--- config.mk ---
export PLATFORM = ihp-sg13g2
export DESIGN_NAME = aes_op_buf_scheduler
export DESIGN_NICKNAME = d
export VERILOG_FILES = /design/src/rtl/aes_op_buf_scheduler.sv
export SDC_FILE = /design/constraint.sdc
export NUM_CORES = 1
export LEC_CHECK = 0
export BUFFER_PORTS_ARGS = -buffer_cell sg13g2_buf_2
export CORE_AREA = 22 22 187 272
export DETAILED_ROUTE_END_ITERATION = 7
export DIE_AREA = 0 0 209 294
export PLACE_DENSITY = 0.88
export SKIP_LAST_GASP = 1
export SLEW_MARGIN = 20
export SYNTH_ARGS = -nofsm -noshare
export SYNTH_HDL_FRONTEND = slang
export SYNTH_SLANG_ARGS = --single-unit
--- constraint.sdc ---
create_clock -name aes_clk -period 3.65 [get_ports aes_clk]
set_clock_uncertainty 0.2 [all_clocks]
set_input_delay 0.1825 -clock aes_clk [delete_from_list [all_inputs] [get_ports aes_clk]]
set_output_delay 0.1825 -clock aes_clk [all_outputs]
set_load 0.02 [all_outputs]
--- src/rtl/aes_op_buf_scheduler.sv ---
// Round-robin scheduler sharing one op-buffer input port among NUM_REQ AES cores,
// with a per-requester burst limit and a delivered-block counter.
module aes_op_buf_scheduler #(
  parameter int NUM_REQ   = 4,
  parameter int NO_ROWS   = 4,
  parameter int NO_COLS   = 4,
  parameter int MAX_BURST = 2,
  parameter int CNT_W     = 16,
  localparam int ID_W     = (NUM_REQ > 1) ? $clog2(NUM_REQ) : 1,
  localparam int BLK_W    = NO_ROWS * NO_COLS * 8
) (
  input  logic                     aes_clk,
  input  logic                     reset,
  input  logic                     enable,
  input  logic [NUM_REQ-1:0]       req_vld,
  input  logic [NUM_REQ*BLK_W-1:0] req_cipher_txt,
  output logic [NUM_REQ-1:0]       req_rdy,
  output logic                     buf_cipher_txt_vld,
  input  logic                     buf_cipher_txt_rdy,
  output logic [BLK_W-1:0]         buf_cipher_txt,
  output logic [ID_W-1:0]          buf_src_id,
  output logic                     busy,
  output logic [CNT_W-1:0]         blk_cnt
);

  localparam int BURST_W = $clog2(MAX_BURST + 1);

  typedef enum logic [0:0] {StIdle, StXfer} state_t;

  state_t              state;
  logic [ID_W-1:0]     last_win;
  logic [BURST_W-1:0]  burst_cnt;
  logic                win_vld;
  logic [ID_W-1:0]     win_idx;
  logic                grant;
  logic [BURST_W-1:0]  burst_nxt;

  // Scan offsets high to low so the nearest requester after last_win is assigned last.
  always_comb begin
    int idx;
    idx     = 0;
    win_vld = 1'b0;
    win_idx = last_win;
    if (req_vld[last_win] && (burst_cnt < BURST_W'(MAX_BURST))) begin
      win_vld = 1'b1;
    end else begin
      for (int i = NUM_REQ; i >= 1; i--) begin
        idx = (int'(last_win) + i) % NUM_REQ;
        if (req_vld[idx]) begin
          win_vld = 1'b1;
          win_idx = ID_W'(idx);
        end
      end
    end
  end

  always_comb begin
    grant   = (state == StIdle) && enable && win_vld && !reset;
    req_rdy = '0;
    if (grant) begin
      req_rdy[win_idx] = 1'b1;
    end
  end

  always_comb begin
    if (win_idx == last_win) begin
      burst_nxt = (burst_cnt == BURST_W'(MAX_BURST)) ? burst_cnt : burst_cnt + 1'b1;
    end else begin
      burst_nxt = BURST_W'(1);
    end
  end

  always_ff @(posedge aes_clk) begin
    if (reset) begin
      state              <= StIdle;
      buf_cipher_txt_vld <= 1'b0;
      busy               <= 1'b0;
      buf_cipher_txt     <= '0;
      buf_src_id         <= '0;
      blk_cnt            <= '0;
      last_win           <= ID_W'(NUM_REQ - 1);
      burst_cnt          <= BURST_W'(MAX_BURST);
    end else begin
      unique case (state)
        StIdle: begin
          if (grant) begin
            buf_cipher_txt     <= req_cipher_txt[int'(win_idx)*BLK_W +: BLK_W];
            buf_src_id         <= win_idx;
            last_win           <= win_idx;
            burst_cnt          <= burst_nxt;
            state              <= StXfer;
            buf_cipher_txt_vld <= 1'b1;
            busy               <= 1'b1;
          end
        end
        StXfer: begin
          if (buf_cipher_txt_rdy) begin
            blk_cnt            <= blk_cnt + 1'b1;
            state              <= StIdle;
            buf_cipher_txt_vld <= 1'b0;
            busy               <= 1'b0;
          end
        end
        default: state <= StIdle;
      endcase
    end
  end

endmodule

# Word-level counts from Yosys, hierarchy flattened

Index checks and enable logic that the tools add are counted.

Div/mod/pow operators: 0
Equality and inequality tests: 5
Shifts and indexed selects: 1
Order comparisons: 8
Multiply operators: 0
Reductions and logical operators: 14
Add/subtract/negate cells: 6
Muxes and demuxes: 35
Bitwise operators: 5

Operator list:

| cell                                                        | number |
|---|---|
| variable part select 512 x 10 -> 128 bit                    | 1 |
| two-way mux 1 bit                                           | 19 |
| adder 16 x 1 -> 16 bit (second input constant)              | 1 |
| less-than comparator 3 x 4 -> 1 bit (second input constant) | 4 |
| two-way mux 2 bit                                           | 7 |
| binary-select mux 1 bit (select 2 bit)                      | 5 |
| OR reduction 2 bit                                          | 4 |
| adder 2 x 1 -> 2 bit (second input constant)                | 3 |
| less-than comparator 2 x 3 -> 1 bit (second input constant) | 2 |
| != test 2 bit (second input constant)                       | 3 |
| AND reduction 2 bit                                         | 3 |
| logical AND 1 bit                                           | 5 |
| adder 2 bit (second input constant)                         | 2 |
| bitwise AND 1 bit (first input constant)                    | 4 |
| two-way mux 4 bit                                           | 1 |
| case mux 1 bit (2 select lines)                             | 2 |
| AND reduction 3 bit                                         | 1 |
| demux 1 bit (select 2 bit)                                  | 1 |
| == test 2 bit                                               | 1 |
| == test 2 bit (second input constant)                       | 1 |
| >= comparator 2 x 1 -> 1 bit (second input constant)        | 1 |
| less-than comparator 2 bit (second input constant)          | 1 |
| logical NOT 1 bit                                           | 1 |
| NOT 1 bit                                                   | 1 |

Word-level logic and storage cells: 81
Memory bits (writable): 0
Output and inout bits: 152
Memories: 0
Latch bits: 0
Bits in registers: 152
Bits of input ports: 520
Memory bits (read-only): 0

# Depth between registers and ports, before layout

Gate-level depths: netlist of the first run.

Depth after elaboration: 16
Mapped depth: 11
Gate-level depth less buffers: 6

# Worst setup path after synthesis of the first run

OpenSTA, ideal clock, no wires.

Kind: reg2reg
Start point: register blk_cnt[1]
End point: register blk_cnt[15]
Required time: 3325 ps
Setup time: 125 ps
Clock period less this slack: 1707 ps
Setup slack: 1943 ps
Buffers on the path: 2
Data arrival time: 1383 ps
Stages on the path, launching flop included: 9
Path through: dfrbpq_1 and4_1 buf_4 nand4_1 buf_4 nor4_2 nand4_1 or3_1 a21oi_2

Cells in the longest elaborated chain, start to end: 1

Ends and longest elaborated chain:

| item                   | line | source |
|---|---|---|
| start, declared        | 23   | `output logic [CNT_W-1:0] blk_cnt` |
| start signal, assigned | 98   | `blk_cnt <= blk_cnt + 1'b1;` |
| adder 16 x 1 -> 16 bit | 98   |  |

No other way between the ends.
A chain may end at the register's enable or synchronous reset.

# Worst setup path after layout of the first run

Start point: register last_win[0]
End point: register buf_cipher_txt[27]

Cells in the longest elaborated chain, start to end: 12
Elaborated cells on any way between the ends: 33
Classes of those cells: add/sub (4); shift (1); mux (24); reduce/logical (4)

Ends and longest elaborated chain:

| item                                                          | line | source |
|---|---|---|
| start, declared                                               | 31   | `logic [ID_W-1:0] last_win;` |
| start signal, assigned                                        | 81   | `last_win <= ID_W'(NUM_REQ - 1);` |
| start signal, assigned                                        | 89   | `last_win <= win_idx;` |
| branches (longest 12 deep; another with adder 2 x 1 -> 2 bit) | n/a  |  |
| end signal, assigned                                          | 87   | `buf_cipher_txt <= req_cipher_txt[int'(win_idx)*BLK_W +: BLK_W];` |
| end, declared                                                 | 20   | `output logic [BLK_W-1:0] buf_cipher_txt,` |

Parallel ways; which one is timed is not known. The select of a mux whose other input is x is not followed.

==> out/results.tsv, run 1 <==
metric	value	unit
row count	65	
initial core utilization	0.498	
worst-case clock buffer depth	3	
DRT Pass-1 Iters	6	
antenna viol nets, final	0	
hold slack	0.152	ns
Die ar.	61400	µm²
Reg power frac	0.370	
WL final	107000	µm
sw power	1.70	mW
first-pass GRT wire length	149000	µm
crit-path cells	buf_1 > o21ai_1 > o21ai_1 > nand3_1 > xor2_1 > buf_8 > buf_4 > buf_2 > buf_1 > mux2_1 > dlygate4sd3_1 > a221oi_1 > dlygate4sd3_1	
IO Count	672	
setup TNS	0	ns
dpl hpwl	59300	µm
Layout area overhead	74.6	%
H-tree levels	5	
RSZ-0062 raised after global routing	false	
maximum VDD drop	3.09	mV
max-fanout violation count	1	
Switching Share	0.253	
Layout Nets	3215	
CTS tree	built	
Cells after Synth	1396	
Register-to-Register Path Depth	13	
failing checks	max-fanout violations	
area of the multi-input gates	8800	µm²
Routed WL per cell	39.5	µm
Design Area, Final	35200	µm²
PwrDens	190	nW/µm²
Synth Cell Area	20200	µm²
crit path time final	3.51	ns
CTS clk-pin slew, worst paths	0.03	ns
Ys Warns	1	
Leak	807	nW
via/cell ratio	6.53	
worst-margin pin slew	0.359	ns
type of the most critical hold path	reg -> reg	
share of layout cells above drive strength 1	0.271	
post-synthesis register bit count	152	
number of fill cells	887	
Largest stage delay, worst path	0.43	ns
worst path required time	3.70	ns
endpoints failing setup	0	
tap cell count	0	
ANT cells	0	
initial antenna violation count	0	
die width	209	µm
ys flop type	dfrbpq_1	
Worst-Skew Late Latency	0.38	ns
mean post-synth cell area	14.4	µm²
sequential-to-total area share from yosys stat	0.369	
total CTS buffers	49	
number of global-route vias before repair	16900	
critical path class	reg -> reg	
DRC	0	
clk root buf	buf_8	
run status	finished, violations left	
first-iteration detailed-routing DRC count	2349	
max cap viols	0	
Critical Path Stages	13	
cell family with most CP delay	buffers and inverters	
crit path buf inv count	7	
Final Wtd Congestion	0.709	
I/O Buffers	671	
via count	17600	
CP endpoint kind	flop	
Pint	5.00	mW
slowest cell on the critical path	dlygate4sd3_1	
Clock Power Share	0.295	
Hold Vio Cnt, Final	0	
final period utilization	0.962	
Arr. time, crit path	3.56	ns
Fmax	285	MHz
Slew Viols, Final	0	
Startpoint Class	flop	
max_slew headroom	0.857	
Synth cell types	30	
clock sink count	152	
largest net degree at the start of global routing	17	
Critical Path Fanout Max	8	
GR Overflow Total	0	
Hold Path Depth	2	
die height	294	µm
Comb pwr share	0.335	
placed inst area	27300	µm²
FF/Latch Area	7450	µm²
core outline area	40500	µm²
Overall Global Routing Usage	0.223	
==> worst paths after layout <==
kind	startpoint	slack (ns)	to
max	last_win[0]	0.14	buf_cipher_txt[27]
min	blk_cnt[15]	0.15	blk_cnt[15]
max reg2reg	last_win[0]	0.14	buf_cipher_txt[27]
min reg2reg	blk_cnt[15]	0.15	blk_cnt[15]
==> metrics by stage <==
| step | total power [mW] | instances | util | setup slack (ns) |
|---|---|---|---|---|
| CTS | 6.38 | 2700 | 0.869 | 0.192 |
| detailed placement | 3.96 | 2255 | 0.674 | 0.908 |
| floorplan | 3.54 | 1547 | - | 1.94 |
| global placement | 3.92 | 2255 | 0.674 | 1.01 |
| global route | 6.83 | 2701 | 0.870 | 0.109 |
| finish | 6.70 | 2701 | 0.870 | 0.140 |
==> flip-flops by register name, indices dropped and copies added (netlist names) <==
signal,flops
blk_cnt,16
buf_cipher_txt,128
buf_src_id,2
burst_cnt,2
busy,1
last_win,2
state,1
==> cell usage in the layout (no fill, tap or decap) <==
cell	netlist	final
nand3_1	6	6
buf_8	13	34
nand2_1	13	13
nand4_1	2	2
a21oi_1	4	4
and3_1	1	1
nor2b_1	3	3
buf_16	0	16
or4_1	1	1
nor2_1	25	25
inv_1	518	526
tiehi	1	152
and4_1	1	1
dlygate4sd3_1	0	388
nor4_2	1	1
mux2_1	258	258
nor3_1	5	5
xnor2_1	9	9
xor2_1	8	8
dfrbpq_1	152	152
a22oi_1	2	2
a21oi_2	1	1
nand2b_1	8	8
buf_4	12	1
buf_1	51	131
and2_1	6	6
buf_2	26	678
a221oi_1	130	130
nor2_2	1	1
mux4_1	1	1
o21ai_1	136	136
or3_1	1	1
==> per-layer routing <==
layer	GRT usage	vias up	routed length, µm
Metal1	-	7033	-
Metal2	0.544	8362	44600
Metal3	0.310	2156	42500
Metal4	0.0772	96	18900
Metal5	0.00129	-	761
==> cell usage after synthesis, types with 2 or more instances <==
library cell,number,share of area
buf_4,12,0.0086
xor2_1,8,0.0058
a21oi_1,4,0.0018
a221oi_1,130,0.094
o21ai_1,136,0.061
and2_1,6,0.0027
nand2b_1,8,0.0036
xnor2_1,9,0.0065
nor2b_1,3,0.0014
nor3_1,5,0.0023
nor2_1,25,0.0090
dfrbpq_1,152,0.37
mux2_1,258,0.23
buf_1,51,0.018
buf_2,26,0.012
nand2_1,13,0.0047
buf_8,13,0.015
nand4_1,2,0.0011
inv_1,518,0.14
a22oi_1,2,0.0011
nand3_1,6,0.0027
==> timing repair <==
item                                    in CTS  in global routing
endpoints found under the setup margin       0                 67
hold buffers                               388                  0
setup buffers                                0                  1
gates resized for setup                      0                  0
hold endpoints to repair                   140                  0
==> final cells by class <==
class / instances / share of cell area
flip-flops and latches: 152 / 0.212
inverters: 518 / 0.0801
clock buffers: 49 / 0.0427
multi-input cells: 623 / 0.250
clock inverters: 8 / 0.00124
tie cells: 152 / 0.0313
repair buffers: 1199 / 0.383
==> worst reg2reg max path, stage delays in order (launching register included) <==
cell           delay [ns]
dfrbpq_1             0.25
buf_1                0.19
o21ai_1              0.09
o21ai_1              0.08
nand3_1              0.33
xor2_1               0.19
buf_8                0.13
buf_4                0.14
buf_2                0.16
buf_1                0.29
mux2_1               0.25
dlygate4sd3_1        0.44
a221oi_1             0.19
dlygate4sd3_1        0.43
==> cells by family after synthesis <==
family	after synthesis	synth area share
multiplexers	259	0.234
AO/OA/AOI/OAI	273	0.158
buffers and inverters	620	0.194
XOR/XNOR	17	0.0122
AND/OR/NAND/NOR	74	0.0317
flip-flops	152	0.369
other	1	0.000360
==> power by group through the flow <==
stage	sequential (mW)	clock (mW)	combinational (mW)
5_1_grt	2.48	2.04	2.31
6_report	2.48	1.98	2.24
2_1_floorplan	2.53	0	1.01
4_1_cts	2.46	1.90	2.01
3_5_place_dp	2.48	0	1.48
3_3_place_gp	2.47	0	1.45
Power figures use the tool's default switching activity.
==> run 2: changes to the inputs <==
- CELL_PAD_IN_SITES_DETAIL_PLACEMENT: default -> 2
- CELL_PAD_IN_SITES_GLOBAL_PLACEMENT: default -> 2
- CORE_AREA: 22 22 187 272 -> 22 22 247 361
- DIE_AREA: 0 0 209 294 -> 0 0 269 383
- PLACE_DENSITY: 0.88 -> 0.83
- clock period: 3.65 -> 3.7 ns (I/O delays scaled with it)
==> run 2 against run 1 <==
  * The run still ends with max-fanout violations unresolved
  * Global-route usage down 7.8 points
  * First-iteration DRC count is 57% lower
  * Final area grew 1.7%
  * Largest cell class unchanged
  * Clock power rose by 36%
  * Sequential power is 2% lower
  * Critical path depth up 1
  * Non-clock buffer count down 11
  * Via count decreased by 12%
  * Fmax is 0.21% higher
  * Sequential share of layout area fell by 0.35 points
  * Power grew 9.6%
==> out/results.tsv, run 2 (synthesis results as in run 1) <==
metric	value	unit
area of the multi-input gates	8800	µm²
antenna viol nets, final	0	
CTS tree	built	
DRC	0	
dpl hpwl	72600	µm
hold endpoint	buf_cipher_txt[94]	
core outline area	75600	µm²
Die ar.	103000	µm²
Critical Path Fanout Max	8	
run status	finished, violations left	
total CTS buffers	49	
commonest non-fill, non-tap cell in the layout	buf_2	
type of the most critical hold path	in -> reg	
max cap viols	0	
R2R setup slack	0.20	ns
CP endpoint kind	flop	
CTS clk-pin slew, worst paths	0.02	ns
FF/Latch Area	7450	µm²
reg2reg start	last_win[0]	
setup TNS	0	ns
initial core utilization	0.267	
worst-case clock buffer depth	3	
failing checks	max-fanout violations	
maximum VDD drop	4.66	mV
number of global-route vias before repair	16900	
initial antenna violation count	0	
CP dominant cell by count	buf_1	
crit path time final	3.50	ns
Leak	2770	nW
via/cell ratio	5.74	
Arr. time, crit path	3.47	ns
share of layout cells above drive strength 1	0.272	
Top Registers	buf_cipher_txt x128, blk_cnt x16	
Biggest register	buf_cipher_txt	
Worst Hold Launch	req_cipher_txt[222]	
GR Overflow Total	0	
Design Area, Final	35800	µm²
H-tree levels	5	
Hold Vio Cnt, Final	0	
most frequent cells in the layout	buf_2, inv_1, dlygate4sd3_1	
max-fanout violation count	1	
WL final	116000	µm
die width	269	µm
critical path class	reg -> reg	
max reg flops	128	
Startpoint Class	flop	
slowest cell on the critical path	dlygate4sd3_1	
Slew Viols, Final	0	
crit-path cells	buf_1 > mux2_1 > a22oi_1 > nand3_1 > xor2_1 > buf_8 > buf_1 > buf_2 > buf_1 > buf_1 > mux2_1 > dlygate4sd3_1 > a221oi_1 > dlygate4sd3_1	
Layout Nets	3204	
r2r endpoint	buf_cipher_txt[9]	
crit path buf inv count	8	
via count	15500	
final period utilization	0.947	
first-iteration detailed-routing DRC count	1019	
cell family with most CP delay	buffers and inverters	
clk root buf	buf_16	
DRT Pass-1 Iters	5	
ANT cells	0	
die height	383	µm
clock sink count	152	
Largest stage delay, worst path	0.43	ns
largest net degree at the start of global routing	17	
endpoints failing setup	0	
Final Wtd Congestion	0.686	
first-pass GRT wire length	162000	µm
Worst-Skew Late Latency	0.30	ns
Hold Path Depth	4	
Routed WL per cell	43.3	µm
tap cell count	0	
RSZ-0062 raised after global routing	false	
Fmax	286	MHz
number of fill cells	4925	
placed inst area	27300	µm²
Overall Global Routing Usage	0.145	
row count	89	
worst-margin pin slew	0.637	ns
PwrDens	205	nW/µm²
Layout area overhead	77.5	%
Register-to-Register Path Depth	14	
worst path required time	3.67	ns
max_slew headroom	0.746	
IO Count	672	
Worst Setup SP	last_win[0]	
I/O Buffers	671	
[run 2: cell types whose count changed in the layout (fill, tap and decap cells not counted), sizes merged]
cell and change:
dlygate4sd3 -6, buf -5
[run 2: per-stage QoR]
stage / util / instances / total power [mW] / hold WS (ns) / setup slack (ns)
floorplan: - / 1547 / 3.49 / 0.100 / 1.99
global placement: 0.361 / 2249 / 3.91 / 0.0958 / 1.16
finish: 0.473 / 2690 / 7.34 / 0.0165 / 0.198
global route: 0.473 / 2690 / 7.55 / 0.0192 / 0.0622
CTS: 0.473 / 2688 / 7.15 / 0.00362 / 0.346
detailed placement: 0.361 / 2249 / 3.95 / 0.104 / 1.06
[run 2: repair_timing]
action	4_1_cts	5_1_grt
resized for setup	0	1
hold buffers	382	0
setup buffers	0	2
endpoints found under the setup margin	0	6
endpoints found under the hold margin	132	0
[run 2: area by class of cell]
type / count / area share
multi-input combinational: 623 / 0.246
clock inverter: 8 / 0.00122
sequential: 152 / 0.208
inverter: 518 / 0.0788
tie: 152 / 0.0308
timing repair buffer: 1188 / 0.373
clock buffer: 49 / 0.0621
[run 2: report_power, final]
| part | switching, mW | internal (mW) | total (mW) |
|---|---|---|---|
| Combinational | 0.937 | 1.25 | 2.19 |
| Sequential | 0.0648 | 2.38 | 2.44 |
| Clock | 0.778 | 1.92 | 2.70 |
[run 2: worst max-delay path by stage]
stage | end | slack [ns] | cells after the start
floorplan | blk_cnt[15] | 1.99 | 8
global placement | buf_cipher_txt[62] | 1.16 | 11
detailed placement | buf_cipher_txt[62] | 1.06 | 11
CTS | buf_cipher_txt[62] | 0.35 | 13
global route | buf_cipher_txt[39] | 0.06 | 14
finish | buf_cipher_txt[9] | 0.20 | 14
[run 2: tightest hold or removal path, cell delays in order]
cell      delay (ns)
buf_2           0.06
inv_1           0.03
mux2_1          0.12
a221oi_1        0.08
[run 2: routing by layer]
metal | routed length [µm] | part of all wire | GRT usage | vias to the layer above
Metal1 | - | - | - | 6998
Metal2 | 58300 | 0.50 | 0.350 | 7899
Metal3 | 53800 | 0.46 | 0.236 | 546
Metal4 | 4370 | 0.038 | 0.00807 | 11
Metal5 | 50 | 0.00043 | 0 | -
==> run 3: changes to the inputs <==
- PLACE_DENSITY: 0.83 -> 0.91
==> run 3 against run 2 <==
  * The run still ends with max-fanout violations unresolved
  * Final cell count barely moved
  * Wire length rose by 5.6%
  * Register-to-register slack got worse by 0.03 ns
  * Largest cell class unchanged
  * Critical endpoint is now buf_cipher_txt[29]
  * Combinational power rose by 2%
  * First-iteration DRC count rose by 12%
  * Worst hold slack improved by 0.058 ns
==> out/results.tsv, run 3 (synthesis results as in run 1) <==
metric	value	unit
max cap viols	0	
core outline area	75600	µm²
type of the most critical hold path	in -> reg	
Largest stage delay, worst path	0.44	ns
row count	89	
clock sink count	152	
max reg flops	128	
initial core utilization	0.267	
DP Worst Slack	1.08	ns
Startpoint Class	flop	
Final Wtd Congestion	0.683	
Critical Path Fanout Max	8	
slowest cell on the critical path	dlygate4sd3_1	
RSZ-0062 raised after global routing	false	
run status	finished, violations left	
CP dominant cell by count	buf_2	
GR Overflow Total	0	
Post-CTS Setup Bufs	0	
endpoints failing setup	0	
PwrDens	207	nW/µm²
maximum VDD drop	4.46	mV
tap cell count	0	
IO Count	672	
dpl hpwl	74700	µm
Overall Global Routing Usage	0.153	
Hold Path Depth	4	
DRT Pass-1 Iters	5	
Layout Nets	3205	
setup TNS	0	ns
Hold Vio Cnt, Final	0	
critical path class	reg -> reg	
Layout area overhead	77.5	%
final period utilization	0.956	
largest net degree at the start of global routing	17	
Top Registers	buf_cipher_txt x128, blk_cnt x16	
max_slew headroom	0.867	
Fmax	283	MHz
clk root buf	buf_16	
Biggest register	buf_cipher_txt	
initial antenna violation count	0	
antenna viol nets, final	0	
worst path required time	3.67	ns
max-fanout violation count	1	
crit path buf inv count	7	
worst-margin pin slew	0.335	ns
Worst Hold Launch	req_cipher_txt[119]	
ANT cells	0	
Arr. time, crit path	3.50	ns
Register-to-Register Path Depth	12	
total CTS buffers	49	
hold endpoint	buf_cipher_txt[119]	
commonest non-fill, non-tap cell in the layout	buf_2	
R2R setup slack	0.16	ns
die height	383	µm
worst-case clock buffer depth	3	
share of layout cells above drive strength 1	0.272	
number of global-route vias before repair	16900	
crit path time final	3.54	ns
via/cell ratio	5.90	
Routed WL per cell	45.7	µm
via count	15900	
Leak	2760	nW
Die ar.	103000	µm²
hold slack	0.0745	ns
first-pass GRT wire length	169000	µm
CP endpoint kind	flop	
CTS tree	built	
I/O Buffers	671	
first-iteration detailed-routing DRC count	1144	
CTS clk-pin slew, worst paths	0.02	ns
reg2reg start	last_win[0]	
Worst-Skew Late Latency	0.29	ns
Worst Slack Setup Final	0.164	ns
Design Area, Final	35800	µm²
die width	269	µm
most frequent cells in the layout	buf_2, inv_1, dlygate4sd3_1	
r2r endpoint	buf_cipher_txt[29]	
WL final	123000	µm
crit-path cells	buf_1 > mux4_1 > nand3_1 > xor2_1 > buf_2 > buf_2 > buf_2 > buf_1 > mux2_1 > dlygate4sd3_1 > a221oi_1 > dlygate4sd3_1	
DRC	0	
failing checks	max-fanout violations	
placed inst area	27300	µm²
cell family with most CP delay	buffers and inverters	
Slew Viols, Final	0	
H-tree levels	5	
run 3: cell count changes in the layout (fill, tap and decap cells not counted), sizes merged:
cell         previous run  this run
buf                   855       857
dlygate4sd3           382       381
run 3: how the worst max path moves through the flow:
stage                            from                 end  cells after the start  slack (ns)
after global placement    last_win[0]  buf_cipher_txt[77]                     10        1.23
after global routing      last_win[0]  buf_cipher_txt[29]                     12        0.03
after detailed placement  last_win[0]  buf_cipher_txt[66]                     10        1.08
final                     last_win[0]  buf_cipher_txt[29]                     12        0.16
after CTS                 last_win[0]  buf_cipher_txt[66]                     13        0.33
after floorplan            blk_cnt[1]         blk_cnt[15]                      8        1.99
run 3: layout make-up:
cell class                      count  area [µm²]
Clock inverter                      8        43.5
Timing Repair Buffer             1189       13300
Inverter                          518        2820
Clock buffer                       49        2220
Tie cell                          152        1100
Fill cell                        4967       39800
Sequential cell                   152        7450
Multi-Input combinational cell    623        8800
run 3: repair_timing:
item	in CTS	in global routing
hold buffers	381	0
endpoints found under the setup margin	0	1
endpoints found under the hold margin	133	0
gates resized for setup	0	1
run 3: metal layers:
metal	track usage	wire, µm	share of wire
Metal4	0.0146	6020	0.049
Metal3	0.236	54300	0.44
Metal2	0.379	62600	0.51
Metal5	0	94	0.00076
run 3: where the power goes:
group | total (mW) | switching [mW] | internal [mW]
registers | 2.45 | 0.0669 | 2.38
clock network | 2.72 | 0.789 | 1.92
logic | 2.23 | 0.976 | 1.25
total | 7.39 | 1.83 | 5.56
run 3: tightest hold or removal path, stage by stage:
cell      delay (ns)
buf_2           0.06
inv_1           0.03
mux2_1          0.15
a221oi_1        0.09
run 3: metrics by stage:
stage,power (mW),instances,utilization
floorplan,3.49,1547,-
global placement,3.90,2253,0.361
detailed placement,3.97,2253,0.361
CTS,7.16,2691,0.473
global route,7.59,2691,0.473
finish,7.39,2691,0.473
